[src/rtl/nv_nvdla_sdp_cmux.sv]
// SDP source mux: picks the MRDMA or CACC stream per layer, forwards the programmed
// beat count through a 2-entry registered FIFO, and pulses done on the final output beat.
module nv_nvdla_sdp_cmux #(
    parameter int unsigned DW = 512
) (
    input  logic          nvdla_core_clk,
    input  logic          nvdla_core_rstn,
    input  logic          op_load,
    input  logic          reg2dp_flying_mode,
    input  logic [31:0]   reg2dp_beat_num,
    input  logic          reg2dp_perf_dma_en,
    input  logic          sdp_mrdma2cmux_valid,
    output logic          sdp_mrdma2cmux_ready,
    input  logic [DW+1:0] sdp_mrdma2cmux_pd,
    input  logic          cacc2sdp_valid,
    output logic          cacc2sdp_ready,
    input  logic [DW+1:0] cacc2sdp_pd,
    output logic          sdp_cmux2dp_valid,
    input  logic          sdp_cmux2dp_ready,
    output logic [DW+1:0] sdp_cmux2dp_pd,
    output logic          cmux_done,
    output logic [31:0]   dp2reg_cmux_stall
);

    localparam int unsigned PW = DW + 2;
    localparam int unsigned CW = 32;

    typedef enum logic [1:0] {
        IDLE  = 2'd0,
        RUN   = 2'd1,
        DRAIN = 2'd2
    } state_t;

    state_t          state_q, nxt_state;
    logic            mode_q, nxt_mode;
    logic [CW-1:0]   last_q, nxt_last;
    logic [CW-1:0]   in_cnt_q, nxt_in_cnt;
    logic [CW-1:0]   out_cnt_q, nxt_out_cnt;
    logic            last_hit_q, nxt_last_hit;
    logic [CW-1:0]   stall_q, nxt_stall;
    logic            mrdma_rdy_q, nxt_mrdma_rdy;
    logic            cacc_rdy_q, nxt_cacc_rdy;

    logic [PW-1:0]   fifo_mem [2];
    logic            wr_ptr_q, rd_ptr_q;
    logic [1:0]      fifo_cnt_q, nxt_fifo_cnt;

    logic            in_vld, in_rdy, push, pop, fifo_not_empty;
    logic [PW-1:0]   in_pd;

    assign in_vld         = mode_q ? cacc2sdp_valid : sdp_mrdma2cmux_valid;
    assign in_rdy         = mode_q ? cacc_rdy_q : mrdma_rdy_q;
    assign in_pd          = mode_q ? cacc2sdp_pd : sdp_mrdma2cmux_pd;
    assign push           = in_vld & in_rdy;
    assign fifo_not_empty = (fifo_cnt_q != 2'd0);
    assign pop            = fifo_not_empty & sdp_cmux2dp_ready;

    assign sdp_mrdma2cmux_ready = mrdma_rdy_q;
    assign cacc2sdp_ready       = cacc_rdy_q;
    assign sdp_cmux2dp_valid    = fifo_not_empty;
    assign sdp_cmux2dp_pd       = fifo_mem[rd_ptr_q];
    assign cmux_done            = pop & last_hit_q;
    assign dp2reg_cmux_stall    = stall_q;

    // Next-state and counter logic
    always_comb begin
        nxt_state   = state_q;
        nxt_mode    = mode_q;
        nxt_last    = last_q;
        nxt_in_cnt  = in_cnt_q;
        nxt_out_cnt = out_cnt_q;
        nxt_stall   = stall_q;

        if (fifo_not_empty && !sdp_cmux2dp_ready && reg2dp_perf_dma_en && (stall_q != '1)) begin
            nxt_stall = stall_q + 32'd1;
        end
        if (pop) begin
            nxt_out_cnt = out_cnt_q + 32'd1;
        end

        case (state_q)
            IDLE: begin
                if (op_load) begin
                    nxt_mode    = reg2dp_flying_mode;
                    nxt_last    = reg2dp_beat_num;
                    nxt_in_cnt  = '0;
                    nxt_out_cnt = '0;
                    nxt_stall   = '0;
                    nxt_state   = RUN;
                end
            end
            RUN: begin
                if (push) begin
                    nxt_in_cnt = in_cnt_q + 32'd1;
                    if (in_cnt_q == last_q) begin
                        nxt_state = DRAIN;
                    end
                end
            end
            DRAIN: begin
                if (cmux_done) begin
                    nxt_state = IDLE;
                end
            end
            default: nxt_state = IDLE;
        endcase

        nxt_fifo_cnt  = fifo_cnt_q + 2'(push) - 2'(pop);
        nxt_last_hit  = (nxt_out_cnt == nxt_last);
        // Readys are registered from post-cycle occupancy, so no output-ready feedthrough
        nxt_mrdma_rdy = (nxt_state == RUN) && !nxt_mode && (nxt_fifo_cnt != 2'd2);
        nxt_cacc_rdy  = (nxt_state == RUN) &&  nxt_mode && (nxt_fifo_cnt != 2'd2);
    end

    always_ff @(posedge nvdla_core_clk) begin
        if (!nvdla_core_rstn) begin
            state_q     <= IDLE;
            mode_q      <= 1'b0;
            last_q      <= '0;
            in_cnt_q    <= '0;
            out_cnt_q   <= '0;
            last_hit_q  <= 1'b0;
            stall_q     <= '0;
            mrdma_rdy_q <= 1'b0;
            cacc_rdy_q  <= 1'b0;
            wr_ptr_q    <= 1'b0;
            rd_ptr_q    <= 1'b0;
            fifo_cnt_q  <= 2'd0;
            fifo_mem[0] <= '0;
            fifo_mem[1] <= '0;
        end else begin
            state_q     <= nxt_state;
            mode_q      <= nxt_mode;
            last_q      <= nxt_last;
            in_cnt_q    <= nxt_in_cnt;
            out_cnt_q   <= nxt_out_cnt;
            last_hit_q  <= nxt_last_hit;
            stall_q     <= nxt_stall;
            mrdma_rdy_q <= nxt_mrdma_rdy;
            cacc_rdy_q  <= nxt_cacc_rdy;
            fifo_cnt_q  <= nxt_fifo_cnt;
            wr_ptr_q    <= wr_ptr_q ^ push;
            rd_ptr_q    <= rd_ptr_q ^ pop;
            if (push) begin
                fifo_mem[wr_ptr_q] <= in_pd;
            end
        end
    end

endmodule

[config.mk]
export PLATFORM = ihp-sg13g2
export DESIGN_NAME = nv_nvdla_sdp_cmux
export DESIGN_NICKNAME = d
export VERILOG_FILES = /design/src/rtl/nv_nvdla_sdp_cmux.sv
export SDC_FILE = /design/constraint.sdc
export NUM_CORES = 2
export LEC_CHECK = 0
export ABC_AREA = 1
export BUFFER_PORTS_ARGS = -buffer_cell sg13g2_buf_4
export CORE_AREA = 22 22 527 530
export DETAILED_ROUTE_END_ITERATION = 6
export DIE_AREA = 0 0 549 552
export MAX_ROUTING_LAYER = Metal4
export PLACE_DENSITY = 0.66
export SYNTH_ARGS = -nofsm -noshare
export SYNTH_HDL_FRONTEND = slang
export SYNTH_SLANG_ARGS = --single-unit
[constraint.sdc]
create_clock -name nvdla_core_clk -period 3.8 [get_ports nvdla_core_clk]
set_input_delay 0.38 -clock nvdla_core_clk [delete_from_list [all_inputs] [get_ports nvdla_core_clk]]
set_output_delay 0.38 -clock nvdla_core_clk [all_outputs]
set_load 0.03 [all_outputs]
[ihp-sg13g2_excerpts/config.mk]
# From ihp-sg13g2/config.mk (excerpt)
# A value set with ?= is a default, which the design's own settings replace.
export DONT_USE_CELLS += \
sg13g2_lgcp_1 \
sg13g2_sighold \
sg13g2_slgcp_1 \
sg13g2_dfrbp_2
export IO_PLACER_V ?= Metal2
export IO_PLACER_H ?= Metal3
export CORE_MARGIN ?= 17.5
export PLACE_DENSITY ?= 0.65
export MIN_ROUTING_LAYER    ?= Metal2
export MAX_ROUTING_LAYER    ?= Metal5
[ihp-sg13g2_excerpts/tech.lef]
# From ihp-sg13g2/lef/sg13g2_tech.lef (excerpt)
LAYER Metal2
  TYPE ROUTING ;
  DIRECTION VERTICAL ;
  PITCH 0.48 ;
  WIDTH 0.20 ;
END Metal2
LAYER Metal3
  TYPE ROUTING ;
  DIRECTION HORIZONTAL ;
  PITCH 0.42 ;
  WIDTH 0.20 ;
END Metal3
LAYER Metal4
  TYPE ROUTING ;
  DIRECTION VERTICAL ;
  PITCH 0.48 ;
  WIDTH 0.20 ;
END Metal4
LAYER Metal5
  TYPE ROUTING ;
  DIRECTION HORIZONTAL ;
  PITCH 0.42 ;
  WIDTH 0.20 ;
END Metal5
# From ihp-sg13g2/lef/sg13g2_stdcell.lef (excerpt)
SITE CoreSite
  CLASS CORE ;
  SIZE 0.48 BY 3.78 ;
END CoreSite
[ihp-sg13g2_excerpts/setRC.tcl]
# From ihp-sg13g2/setRC.tcl (excerpt)
# Resistance in kohm and capacitance in pF, per um of wire. Final timing uses extracted values instead.
set_layer_rc -layer Metal2 -resistance 2.53519E-03 -capacitance 1.69121E-04
set_layer_rc -layer Metal3 -resistance 1.54329E-03 -capacitance 1.82832E-04
set_layer_rc -layer Metal4 -resistance 6.31424E-04 -capacitance 1.66454E-04
set_layer_rc -layer Metal5 -resistance 6.84051E-04 -capacitance 8.57431E-05
set_wire_rc -signal -resistance 2.07259E-03 -capacitance 1.73072E-04
set_wire_rc -clock -resistance 2.48603E-03 -capacitance 1.44812E-04
[ihp-sg13g2_excerpts/cells.lib]
/* Parts of the Liberty data used for synthesis and timing (excerpt, values as in the source).
   Cells: for some kinds of gate, the type with the most instances after synthesis. It also covers
   part of the worst setup path after layout. Some of that path's arcs have their delay table, with
   only the index points near the path's slews and loads. Everything else is left out. */
/* ihp-sg13g2/lib/sg13g2_stdcell_typ_1p20V_25C.lib */
library (sg13g2_stdcell_typ_1p20V_25C) {
  delay_model : table_lookup;
  capacitive_load_unit (1,pf);
  leakage_power_unit : "1pW";
  time_unit : "1ns";
  voltage_unit : "1V";
  nom_temperature : 25;
  nom_voltage : 1.2;
  operating_conditions (sg13g2_stdcell_typ_1p20V_25C) {
    process : 1;
    temperature : 25;
    voltage : 1.2;
  }
  lu_table_template (TIMING_DELAY_7x7ds1) {
    variable_1 : input_net_transition;
    variable_2 : total_output_net_capacitance;
  }
  cell (sg13g2_buf_2) {
    area : 9.072;
    pin (X) {
      direction : "output";
      function : "A";
      max_capacitance : 0.6;
      timing () {
        related_pin : "A";
        timing_sense : positive_unate;
        timing_type : combinational;
        cell_fall (TIMING_DELAY_7x7ds1) {
          index_1 ("0.0186, 0.0966, 0.174, 0.3294");
          index_2 ("0.001, 0.0468, 0.078");
          values ( \
            "0.0610477, 0.122568, 0.157706", \
            "0.0973287, 0.160149, 0.195372", \
            "0.121182, 0.185907, 0.221283", \
            "0.154834, 0.224317, 0.259635" \
          );
        }
      }
    }
    pin (A) {
      direction : "input";
      capacitance : 0.00261926;
      rise_capacitance : 0.002663;
      fall_capacitance : 0.00257552;
    }
  }
  cell (sg13g2_dfrbpq_1) {
    area : 48.9888;
    cell_leakage_power : 510.516;
    pin (Q) {
      direction : "output";
      function : "IQ";
      max_capacitance : 0.3;
      timing () {
        related_pin : "CLK";
        timing_sense : non_unate;
        timing_type : rising_edge;
        cell_rise (TIMING_DELAY_7x7ds1) {
          index_1 ("0.0186, 0.0966");
          index_2 ("0.001, 0.0234");
          values ( \
            "0.156312, 0.221556", \
            "0.193883, 0.259702" \
          );
        }
      }
    }
    pin (CLK) {
      direction : "input";
      capacitance : 0.00276968;
      rise_capacitance : 0.00296935;
      fall_capacitance : 0.00253673;
    }
    pin (D) {
      direction : "input";
      capacitance : 0.00141962;
      rise_capacitance : 0.00140953;
      fall_capacitance : 0.00142972;
    }
    pin (RESET_B) {
      direction : "input";
      capacitance : 0.00508666;
      rise_capacitance : 0.00509659;
      fall_capacitance : 0.00507838;
    }
    ff (IQ,IQN) {
      clear : "RESET_B'";
      clocked_on : "CLK";
      next_state : "D";
    }
  }
  cell (sg13g2_inv_1) {
    area : 5.4432;
    cell_leakage_power : 63.0032;
    pin (Y) {
      direction : "output";
      function : "!(A)";
      max_capacitance : 0.3;
    }
    pin (A) {
      direction : "input";
      capacitance : 0.00286745;
      rise_capacitance : 0.0029192;
      fall_capacitance : 0.00281571;
    }
  }
  cell (sg13g2_nand2_1) {
    area : 7.2576;
    cell_leakage_power : 81.2456;
    pin (Y) {
      direction : "output";
      function : "!(A*B)";
      max_capacitance : 0.3;
    }
    pin (A) {
      direction : "input";
      capacitance : 0.00288593;
      rise_capacitance : 0.00292764;
      fall_capacitance : 0.00284422;
    }
    pin (B) {
      direction : "input";
      capacitance : 0.00297812;
      rise_capacitance : 0.00309603;
      fall_capacitance : 0.0028602;
    }
  }
  cell (sg13g2_nand2_2) {
    area : 10.8864;
    pin (Y) {
      direction : "output";
      function : "!(A*B)";
      max_capacitance : 0.6;
      timing () {
        related_pin : "A";
        timing_sense : negative_unate;
        timing_type : combinational;
        cell_rise (TIMING_DELAY_7x7ds1) {
          index_1 ("0.0186, 0.0966");
          index_2 ("0.001, 0.0468");
          values ( \
            "0.0204448, 0.0866931", \
            "0.0389719, 0.129352" \
          );
        }
      }
    }
    pin (A) {
      direction : "input";
      capacitance : 0.00559162;
      rise_capacitance : 0.00568422;
      fall_capacitance : 0.00549903;
    }
    pin (B) {
      direction : "input";
      capacitance : 0.00571313;
      rise_capacitance : 0.00595231;
      fall_capacitance : 0.00547395;
    }
  }
  cell (sg13g2_nand3_1) {
    area : 9.072;
    pin (Y) {
      direction : "output";
      function : "!(A*B*C)";
      max_capacitance : 0.3;
      timing () {
        related_pin : "B";
        timing_sense : negative_unate;
        timing_type : combinational;
        cell_fall (TIMING_DELAY_7x7ds1) {
          index_1 ("0.0186, 0.0966, 0.174");
          index_2 ("0.001, 0.0234");
          values ( \
            "0.0533148, 0.188643", \
            "0.0793009, 0.223065", \
            "0.0964369, 0.254611" \
          );
        }
      }
    }
    pin (A) {
      direction : "input";
      capacitance : 0.00287977;
      rise_capacitance : 0.00291574;
      fall_capacitance : 0.0028438;
    }
    pin (B) {
      direction : "input";
      capacitance : 0.00300949;
      rise_capacitance : 0.00311491;
      fall_capacitance : 0.00290407;
    }
    pin (C) {
      direction : "input";
      capacitance : 0.00297917;
      rise_capacitance : 0.00310025;
      fall_capacitance : 0.00285809;
    }
  }
  cell (sg13g2_nand4_1) {
    area : 10.8864;
    pin (Y) {
      direction : "output";
      function : "!(A*B*C*D)";
      max_capacitance : 0.3;
      timing () {
        related_pin : "C";
        timing_sense : negative_unate;
        timing_type : combinational;
        cell_fall (TIMING_DELAY_7x7ds1) {
          index_1 ("0.0966, 0.174, 0.3294");
          index_2 ("0.0234, 0.039");
          values ( \
            "0.287102, 0.410026", \
            "0.31317, 0.436788", \
            "0.359991, 0.487556" \
          );
        }
      }
    }
    pin (A) {
      direction : "input";
      capacitance : 0.00287103;
      rise_capacitance : 0.00290247;
      fall_capacitance : 0.00283958;
    }
    pin (B) {
      direction : "input";
      capacitance : 0.00301034;
      rise_capacitance : 0.00310698;
      fall_capacitance : 0.00291369;
    }
    pin (C) {
      direction : "input";
      capacitance : 0.00302907;
      rise_capacitance : 0.00313842;
      fall_capacitance : 0.00291972;
    }
    pin (D) {
      direction : "input";
      capacitance : 0.00299934;
      rise_capacitance : 0.00312127;
      fall_capacitance : 0.00287742;
    }
  }
  cell (sg13g2_nor2_2) {
    area : 10.8864;
    pin (Y) {
      direction : "output";
      function : "!(A+B)";
      max_capacitance : 0.3;
      timing () {
        related_pin : "A";
        timing_sense : negative_unate;
        timing_type : combinational;
        cell_rise (TIMING_DELAY_7x7ds1) {
          index_1 ("0.0186, 0.0966");
          index_2 ("0.001, 0.0234");
          values ( \
            "0.0393946, 0.106203", \
            "0.0627281, 0.136898" \
          );
        }
        cell_fall (TIMING_DELAY_7x7ds1) {
          index_1 ("0.0186, 0.0966, 0.174");
          index_2 ("0.001, 0.0234");
          values ( \
            "0.0236448, 0.0508169", \
            "0.0488899, 0.091966", \
            "0.0630889, 0.119788" \
          );
        }
      }
    }
    pin (A) {
      direction : "input";
      capacitance : 0.00580332;
      rise_capacitance : 0.0057576;
      fall_capacitance : 0.00584904;
    }
    pin (B) {
      direction : "input";
      capacitance : 0.00560432;
      rise_capacitance : 0.00575112;
      fall_capacitance : 0.00545751;
    }
  }
  cell (sg13g2_o21ai_1) {
    area : 9.072;
    cell_leakage_power : 126.64;
    pin (Y) {
      direction : "output";
      function : "!((A1+A2)*B1)";
      max_capacitance : 0.3;
    }
    pin (A1) {
      direction : "input";
      capacitance : 0.00337155;
      rise_capacitance : 0.00346418;
      fall_capacitance : 0.00327892;
    }
    pin (A2) {
      direction : "input";
      capacitance : 0.0033406;
      rise_capacitance : 0.00352754;
      fall_capacitance : 0.00315366;
    }
    pin (B1) {
      direction : "input";
      capacitance : 0.00320963;
      rise_capacitance : 0.00329962;
      fall_capacitance : 0.00311964;
    }
  }
}
## Word-level counts from Yosys, hierarchy flattened

Memories as Yosys holds them, arrays and structs flattened. A register that Yosys moved wholly into a read port is not among the register bits.
Cells that the tools add are included.

| storage, ports and cells | value |
|---|---|
| register bits | 138 |
| word-level logic and storage cells | 75 |
| output and inout port bits | 550 |
| memory bits (writable) | 1028 |
| memories | 1 |

| operators by class | value |
|---|---|
| reductions and logical operators | 14 |
| add/subtract/negate cells | 5 |
| bitwise logic cells | 5 |
| mux-type cells | 29 |
| equal/unequal tests | 9 |

Memory list:

| memory | depth | width | read ports | clocked after memory_dff | write ports | line | source |
|---|---|---|---|---|---|---|---|
| fifo_mem | 2 | 514 | 1 | 1 | 2 | 44 | `logic [PW-1:0] fifo_mem [2];` |

Operator list:

| operator | count |
|---|---|
| $mux 514 | 2 |
| $reduce_or 514->1 | 1 |
| $mux 32 | 10 |
| $add 32x1->32 const B | 3 |
| $eq 32x32->1 | 2 |
| $pmux 32 s2 | 1 |
| $ne 32x32->1 const B | 1 |
| $mux 1 | 11 |
| $mux 2 | 4 |
| $logic_and 1x1->1 | 7 |
| $ne 2x2->1 const B | 3 |
| $pmux 2 s3 | 1 |
| $eq 2x1->1 const B | 2 |
| $reduce_bool 2->1 | 2 |
| $and 1x1->1 | 3 |
| $reduce_and 3->1 | 1 |
| $add 2x1->2 | 1 |
| $eq 2x2->1 const B | 1 |
| $logic_not 1->1 | 2 |
| $logic_not 2->1 | 1 |
| $sub 2x1->2 | 1 |
| $xor 1x1->1 | 2 |

## Logic depth before layout (Yosys ltp)

| depth | value |
|---|---|
| depth after elaboration | 8 |
| depth in mapped cells | 33 |

## Least setup slack after synthesis

Ideal clock, no wire load.

| timing | value |
|---|---|
| path type | input port to flip-flop |
| from | input port sdp_cmux2dp_ready |
| to | register last_hit_q |
| path slack | 1113 ps |
| data arrival time | 2566 ps |
| path buffers | 5 |
| stages on the path | 23 |
| setup time | 121 ps |
| path through | inv_1 nor3_2 nand4_1 buf_4 nor3_2 nand4_1 buf_4 nor3_2 nand4_1 buf_4 nor3_2 nand4_1 buf_4 nor3_2 nand4_1 buf_4 nor3_2 nand3_1 nand2_2 nand2_2 nand2_2 nand3_1 nor2_2 |

| on the way | value |
|---|---|
| cells in the longest elaborated chain, start to end | 5 |

Ends and longest elaborated chain:

| what | line | source |
|---|---|---|
| from (decl) | 19 | `input logic sdp_cmux2dp_ready,` |
| $and 1x1->1 (*) | 56 | `assign pop = fifo_not_empty & sdp_cmux2dp_ready;` |
| $mux 32 (*) | 77 | `if (pop) begin` |
| $mux 32 | 83 | `if (op_load) begin` |
| $mux 32 (*) | 81 | `case (state_q)` |
| $eq 32x32->1 (*) | 109 | `nxt_last_hit = (nxt_out_cnt == nxt_last);` |
| to (signal assigned) | 137 | `last_hit_q <= nxt_last_hit;` |
| to (decl) | 39 | `logic last_hit_q, nxt_last_hit;` |

Mark *: on every way between the ends. The rest lies on a longest branch, timed or not.
A chain may end at the register's enable or synchronous reset.

## Worst setup path in the final report

| timing | value |
|---|---|
| from | register fifo_cnt_q[0] |
| to | register last_hit_q |

| on the way | value |
|---|---|
| cells in the longest elaborated chain, start to end | 6 |

Ends and longest elaborated chain:

| what | line | source |
|---|---|---|
| from (decl) | 46 | `logic [1:0] fifo_cnt_q, nxt_fifo_cnt;` |
| from (signal assigned) | 141 | `fifo_cnt_q <= nxt_fifo_cnt;` |
| $reduce_bool 2->1 (*) | 55 | `assign fifo_not_empty = (fifo_cnt_q != 2'd0);` |
| $and 1x1->1 (*) | 56 |  |
| $mux 32 (*) | 77 |  |
| $mux 32 | 83 |  |
| $mux 32 (*) | 81 |  |
| $eq 32x32->1 (*) | 109 |  |

Marks and branches as above.

## Use of the excerpt's cells after synthesis

Cells by type:

| cell type | count | area of all instances (um2) |
|---|---|---|
| nand2_1 | 1666 | 12091.2 |
| o21ai_1 | 1591 | 14433.6 |
| dfrbpq_1 | 1167 | 57169.9 |
| inv_1 | 1120 | 6096.4 |
| nand3_1 | 73 | 662.3 |
| nand4_1 | 16 | 174.2 |
| nand2_2 | 10 | 108.9 |
| buf_2 | 10 | 90.7 |
| nor2_2 | 9 | 98.0 |
| types not in the excerpt (22) | 1394 | 16699.6 |
| total | 7056 | 107624.7 |

## Worst setup path after layout, arc by arc

Extracted parasitics: loads include the wires, and delays are computed at the effective capacitance, not at the whole load.

| start of the path | value |
|---|---|
| path type | flip-flop to flip-flop |
| launch clock arrival | 0.4225 ns |

Arcs:

| cell type | timing arc | transitions | input wire delay (ns) | input transition (ns) | fanout | load capacitance (pF) | cell delay (ns) |
|---|---|---|---|---|---|---|---|
| dfrbpq_1 | CLK -> Q | rise -> rise | 0.0000 | 0.0233 | 4 | 0.0216 | 0.2185 |
| nor2_2 | A -> Y | rise -> fall | 0.0002 | 0.0948 | 3 | 0.0148 | 0.0745 |
| nor3_2 | C -> Y | fall -> rise | 0.0001 | 0.0473 | 6 | 0.0296 | 0.1853 |
| nand4_1 | A -> Y | rise -> fall | 0.0004 | 0.2137 | 4 | 0.0183 | 0.2705 |
| nor3_2 | C -> Y | fall -> rise | 0.0002 | 0.2489 | 3 | 0.0130 | 0.1585 |
| nand4_1 | A -> Y | rise -> fall | 0.0001 | 0.1420 | 4 | 0.0220 | 0.2769 |
| nor3_2 | C -> Y | fall -> rise | 0.0004 | 0.2750 | 5 | 0.0223 | 0.2151 |
| nand4_1 | A -> Y | rise -> fall | 0.0002 | 0.1986 | 3 | 0.0144 | 0.2290 |
| nor3_2 | C -> Y | fall -> rise | 0.0001 | 0.2052 | 4 | 0.0191 | 0.1814 |
| nand4_1 | D -> Y | rise -> fall | 0.0005 | 0.1699 | 1 | 0.0053 | 0.1614 |
| buf_2 | A -> X | fall -> fall | 0.0001 | 0.1002 | 4 | 0.0168 | 0.1201 |
| nor3_2 | C -> Y | fall -> rise | 0.0002 | 0.0396 | 4 | 0.0177 | 0.1287 |
| nand4_1 | C -> Y | rise -> fall | 0.0001 | 0.1422 | 4 | 0.0254 | 0.3176 |
| nor3_2 | C -> Y | fall -> rise | 0.0007 | 0.3020 | 4 | 0.0209 | 0.2139 |
| nand3_1 | A -> Y | rise -> fall | 0.0003 | 0.1946 | 2 | 0.0116 | 0.1701 |
| nand2_2 | B -> Y | fall -> rise | 0.0001 | 0.1400 | 2 | 0.0099 | 0.0745 |
| nand2_2 | A -> Y | rise -> fall | 0.0000 | 0.0537 | 1 | 0.0064 | 0.0502 |
| nand2_2 | A -> Y | fall -> rise | 0.0001 | 0.0495 | 1 | 0.0053 | 0.0349 |
| nand3_1 | B -> Y | rise -> fall | 0.0000 | 0.0378 | 1 | 0.0076 | 0.1000 |
| nor2_2 | A -> Y | fall -> rise | 0.0001 | 0.0878 | 1 | 0.0057 | 0.0756 |

| at the end point | value |
|---|---|
| data arrival time | 3.6833 ns |
| required time | 4.1044 ns |
| path slack | 0.4211 ns |

==> tab_implementation.tex <==
\begin{tabular}{lr}
\hline
Metric & Value \\
\hline
\multicolumn{2}{l}{\textbf{Synth}} \\
\quad Distinct cells, synth & 31 \\
\quad Number of standard cells after synthesis & 7056 \\
\quad Leading register cell type out of synthesis & sg13g2\_dfrbpq\_1 \\
\quad Leading cell type by number of instances after synthesis & sg13g2\_nand2\_1 \\
\quad Top cells by area, synth & sg13g2\_dfrbpq\_1 (53\%), sg13g2\_o21ai\_1 (13\%), sg13g2\_nand2\_1 (11\%), sg13g2\_mux2\_1 (8.7\%), sg13g2\_inv\_1 (5.7\%) \\
\quad Sequential cell area fraction in the yosys report & 53.1\% \\
\quad Cell type contributing the most total cell area after synthesis & sg13g2\_dfrbpq\_1 \\
\quad Most frequent cells after synthesis & sg13g2\_nand2\_1 (1666), sg13g2\_o21ai\_1 (1591), sg13g2\_dfrbpq\_1 (1167), sg13g2\_inv\_1 (1120), sg13g2\_mux2\_1 (514) \\
\quad Share of Yosys cell area claimed by the top area cell type & 53.1\% \\
\quad Synthesized cell area & 108000 um\^{}2 \\
\quad Register bit total from synthesis & 1167 \\
\quad Warnings from Yosys & 1 \\
\quad Per-instance average area after synthesis & 15.3 um\^{}2 \\
\multicolumn{2}{l}{\textbf{Global route}} \\
\quad Initial antenna violation count & 3 \\
\quad Via count of the first global-routing pass & 57332 \\
\quad First-pass GRT wire length & 483000 um \\
\quad Maximum number of pins on one net before global-route repair & 17 \\
\quad GRT overflow & 0 \\
\quad Overall track demand over capacity in global routing & 19.9\% \\
\multicolumn{2}{l}{\textbf{Outcome}} \\
\quad Violated checks & fanout limit \\
\quad Run status & finished, violations left \\
\multicolumn{2}{l}{\textbf{Worst setup path}} \\
\quad Largest fanout on the critical path & 6 \\
\quad Data arrival time of the critical path & 3.68 ns \\
\quad Category of the worst setup path launch point & flop \\
\quad Slowest cell on the critical path & sg13g2\_nand4\_1 \\
\quad Crit Path Class & reg -> reg \\
\quad Chain of cells forming the critical path & nor2\_2, nor3\_2, nand4\_1, nor3\_2, nand4\_1, nor3\_2, nand4\_1, nor3\_2, nand4\_1, buf\_2, nor3\_2, nand4\_1, nor3\_2, nand3\_1, nand2\_2, nand2\_2, nand2\_2, nand3\_1, nor2\_2 \\
\quad Capturing element type of the critical path & flop \\
\quad Critical path data required time & 4.10 ns \\
\quad Worst path most repeated cell & sg13g2\_nor3\_2 \\
\quad CP max stage delay & 0.32 ns \\
\multicolumn{2}{l}{\textbf{STA}} \\
\quad Portion of the clock cycle consumed by the worst path in the final layout & 88.9\% \\
\quad Number of setup violations in the final report & 0 \\
\quad Worst hold slack after final layout & 0.122 ns \\
\quad Max-slew violation count & 0 \\
\quad Final setup skew & 0.0138 ns \\
\quad Min Clock Period, post-route & 3.38 ns \\
\quad Final total negative setup slack & 0 ns \\
\quad Least-Margin Pin Slew & 0.683 ns \\
\quad Pins over their fanout limit & 1 \\
\quad Normalized max-slew margin & 72.8\% \\
\quad Number of hold violations in the final report & 0 \\
\quad Fmax achieved & 296 MHz \\
\quad RSZ-0062 raised after global routing & no \\
\multicolumn{2}{l}{\textbf{Die}} \\
\quad Initial Util & 42.1\% \\
\quad Tapcells & 0 \\
\quad Height of the chip & 552 um \\
\quad Total die area & 303000 um\^{}2 \\
\quad Row cnt & 134 \\
\quad Core outline area & 256000 um\^{}2 \\
\quad Horizontal die dimension & 549 um \\
\quad Number of top-level pins & 1618 \\
\multicolumn{2}{l}{\textbf{Placed design}} \\
\quad Number of input and output port buffers inserted & 1617 \\
\quad Weighted congestion reported at the end of routability-driven placement & 0.915 \\
\quad Half-perimeter wire length after placement & 299000 um \\
\multicolumn{2}{l}{\textbf{Clock network}} \\
\quad Clock transition at the registers of the reported paths & 0.02 ns \\
\quad Total CTS buffers & 195 \\
\quad Num Clock Sinks & 1167 \\
\quad Post-cts sizing count & 0 \\
\quad Count of hold buffers inserted by post-cts repair & 0 \\
\quad Depth of the CTS H-tree & 5 \\
\quad Clk root buf & sg13g2\_buf\_16 \\
\quad Latest clock arrival within the worst-skew pair & 0.44 ns \\
\quad Maximum buffer depth of the clock tree & 4 \\
\quad Clock tree from TritonCTS & built \\
\multicolumn{2}{l}{\textbf{Route}} \\
\quad Number of DRC violations after detailed routing & 0 \\
\quad Total wire length & 349000 um \\
\quad Routed wire length per instance & 34.1 um \\
\quad First-pass detailed-route iteration total & 5 \\
\quad ANT nets after route & 0 \\
\quad Total via count after detailed routing & 54924 \\
\quad Via density per instance & 5.37 \\
\quad 1st-iter DRT viols & 2972 \\
\multicolumn{2}{l}{\textbf{Layout}} \\
\quad Fill cell instance count of the final layout & 13570 \\
\quad Post-synthesis to final-layout area growth & 39.9\% \\
\quad Fraction of layout cells with a size suffix above 1 & 18.7\% \\
\quad Number of nets in the final layout & 11288 \\
\multicolumn{2}{l}{\textbf{Power}} \\
\quad Power per unit of standard cell area & 225 nW/um\^{}2 \\
\quad Max VDD drop & 0.0145 V \\
\quad Post-route total power & 33900 uW \\
\quad Lkg Pwr & 7.61 uW \\
\multicolumn{2}{l}{\textbf{Worst hold path}} \\
\quad Worst hold path class & in -> reg \\
\multicolumn{2}{l}{\textbf{Flow run}} \\
\quad MaxCap Viol Count & 0 \\
\hline
\end{tabular}
## sequential cells by signal, indices dropped and copies added (netlist names), named ones only
| register | count |
|---|---|
| fifo_mem | 1028 |
| dp2reg_cmux_stall | 32 |
| in_cnt_q | 32 |
| last_q | 32 |
| out_cnt_q | 32 |
| fifo_cnt_q | 2 |
| state_q | 2 |
| cacc2sdp_ready | 1 |
| last_hit_q | 1 |
| mode_q | 1 |
| rd_ptr_q | 1 |
| sdp_mrdma2cmux_ready | 1 |
| wr_ptr_q | 1 |
## per-layer routing
layer | GRT usage (%) | routed length [um] | vias to the layer above
Metal5 | - | 0 | -
Metal4 | 1.26 | 14000 | 0
Metal3 | 26.3 | 177000 | 1164
Metal2 | 30.4 | 158000 | 25310
Metal1 | - | - | 28450
## layout by cell type, fill, tap and decap left out, drive strengths merged, types with 38 or more instances in the layout
| cell | n |
|---|---|
| buf | 2501 |
| nand2 | 1676 |
| o21ai | 1591 |
| dfrbpq | 1167 |
| tiehi | 1167 |
| inv | 1127 |
| mux2 | 514 |
| nor2 | 150 |
| nand3 | 73 |
| nor3 | 62 |
| nand2b | 52 |
| a21oi | 38 |
## kinds of logic after synthesis
group / share of synthesized area (%)
muxes: 8.67
xor gates and xnor gates: 0.742
DFF: 53.1
other: 0.00674
buffers and inverters: 9.12
and+or+nand+nor: 14.5
AOI/OAI and AO/OA: 13.8
## worst max-delay path: cells and delay by family (launching register included)
family | cells | cell delay (ns)
buffers and inverters | 1 | 0.12
flip-flops | 1 | 0.22
AND/OR/NAND/NOR | 18 | 2.92
## what timing repair did
action | CTS | global route
setup endpoints to repair | 0 | 1
setup buffers | 0 | 4
endpoints found under the hold margin | 0 | 0
## final timing paths
kind / from / end / slack, ns / cells past startpoint
setup / recovery: fifo_cnt_q[0]$_SDFF_PN0_ / last_hit_q$_SDFF_PN0_ / 0.42 / 19
hold / removal: nvdla_core_rstn / fifo_cnt_q[1]$_SDFF_PN0_ / 0.12 / 2
setup reg to reg: fifo_cnt_q[0]$_SDFF_PN0_ / last_hit_q$_SDFF_PN0_ / 0.42 / 19
hold reg to reg: rd_ptr_q$_SDFF_PN0_ / rd_ptr_q$_SDFF_PN0_ / 0.29 / 1
## power by group
part / total [uW] / internal, uW / switching (uW)
sequential: 17400 / 17300 / 108
combinational: 4570 / 1770 / 2800
clock: 11900 / 8000 / 3940
## layout make-up
class / instances / area (um^2) / area share (%)
antenna: 2 / 10.9 / 0.00723
clock buffer: 209 / 9480 / 6.30
clock inverter: 1 / 5.44 / 0.00361
inverter: 1126 / 6140 / 4.08
multi-input combinational: 4271 / 40600 / 27.0
sequential: 1167 / 57200 / 38.0
tie: 1167 / 8470 / 5.62
timing repair buffer: 2292 / 28700 / 19.0
## per-stage QoR
stage / instances / setup slack (ns) / area (um^2) / utilization, %
finish: 10235 / 0.421 / 151000 / 58.9
global route: 10235 / 0.123 / 151000 / 58.9
CTS: 10229 / 0.388 / 151000 / 58.9
detailed placement: 10019 / 0.133 / 141000 / 55.2
global placement: 10019 / 0.350 / 141000 / 55.2
floorplan: 8222 / 1.11 / 116000 / -
Power figures use the tool's default switching activity.
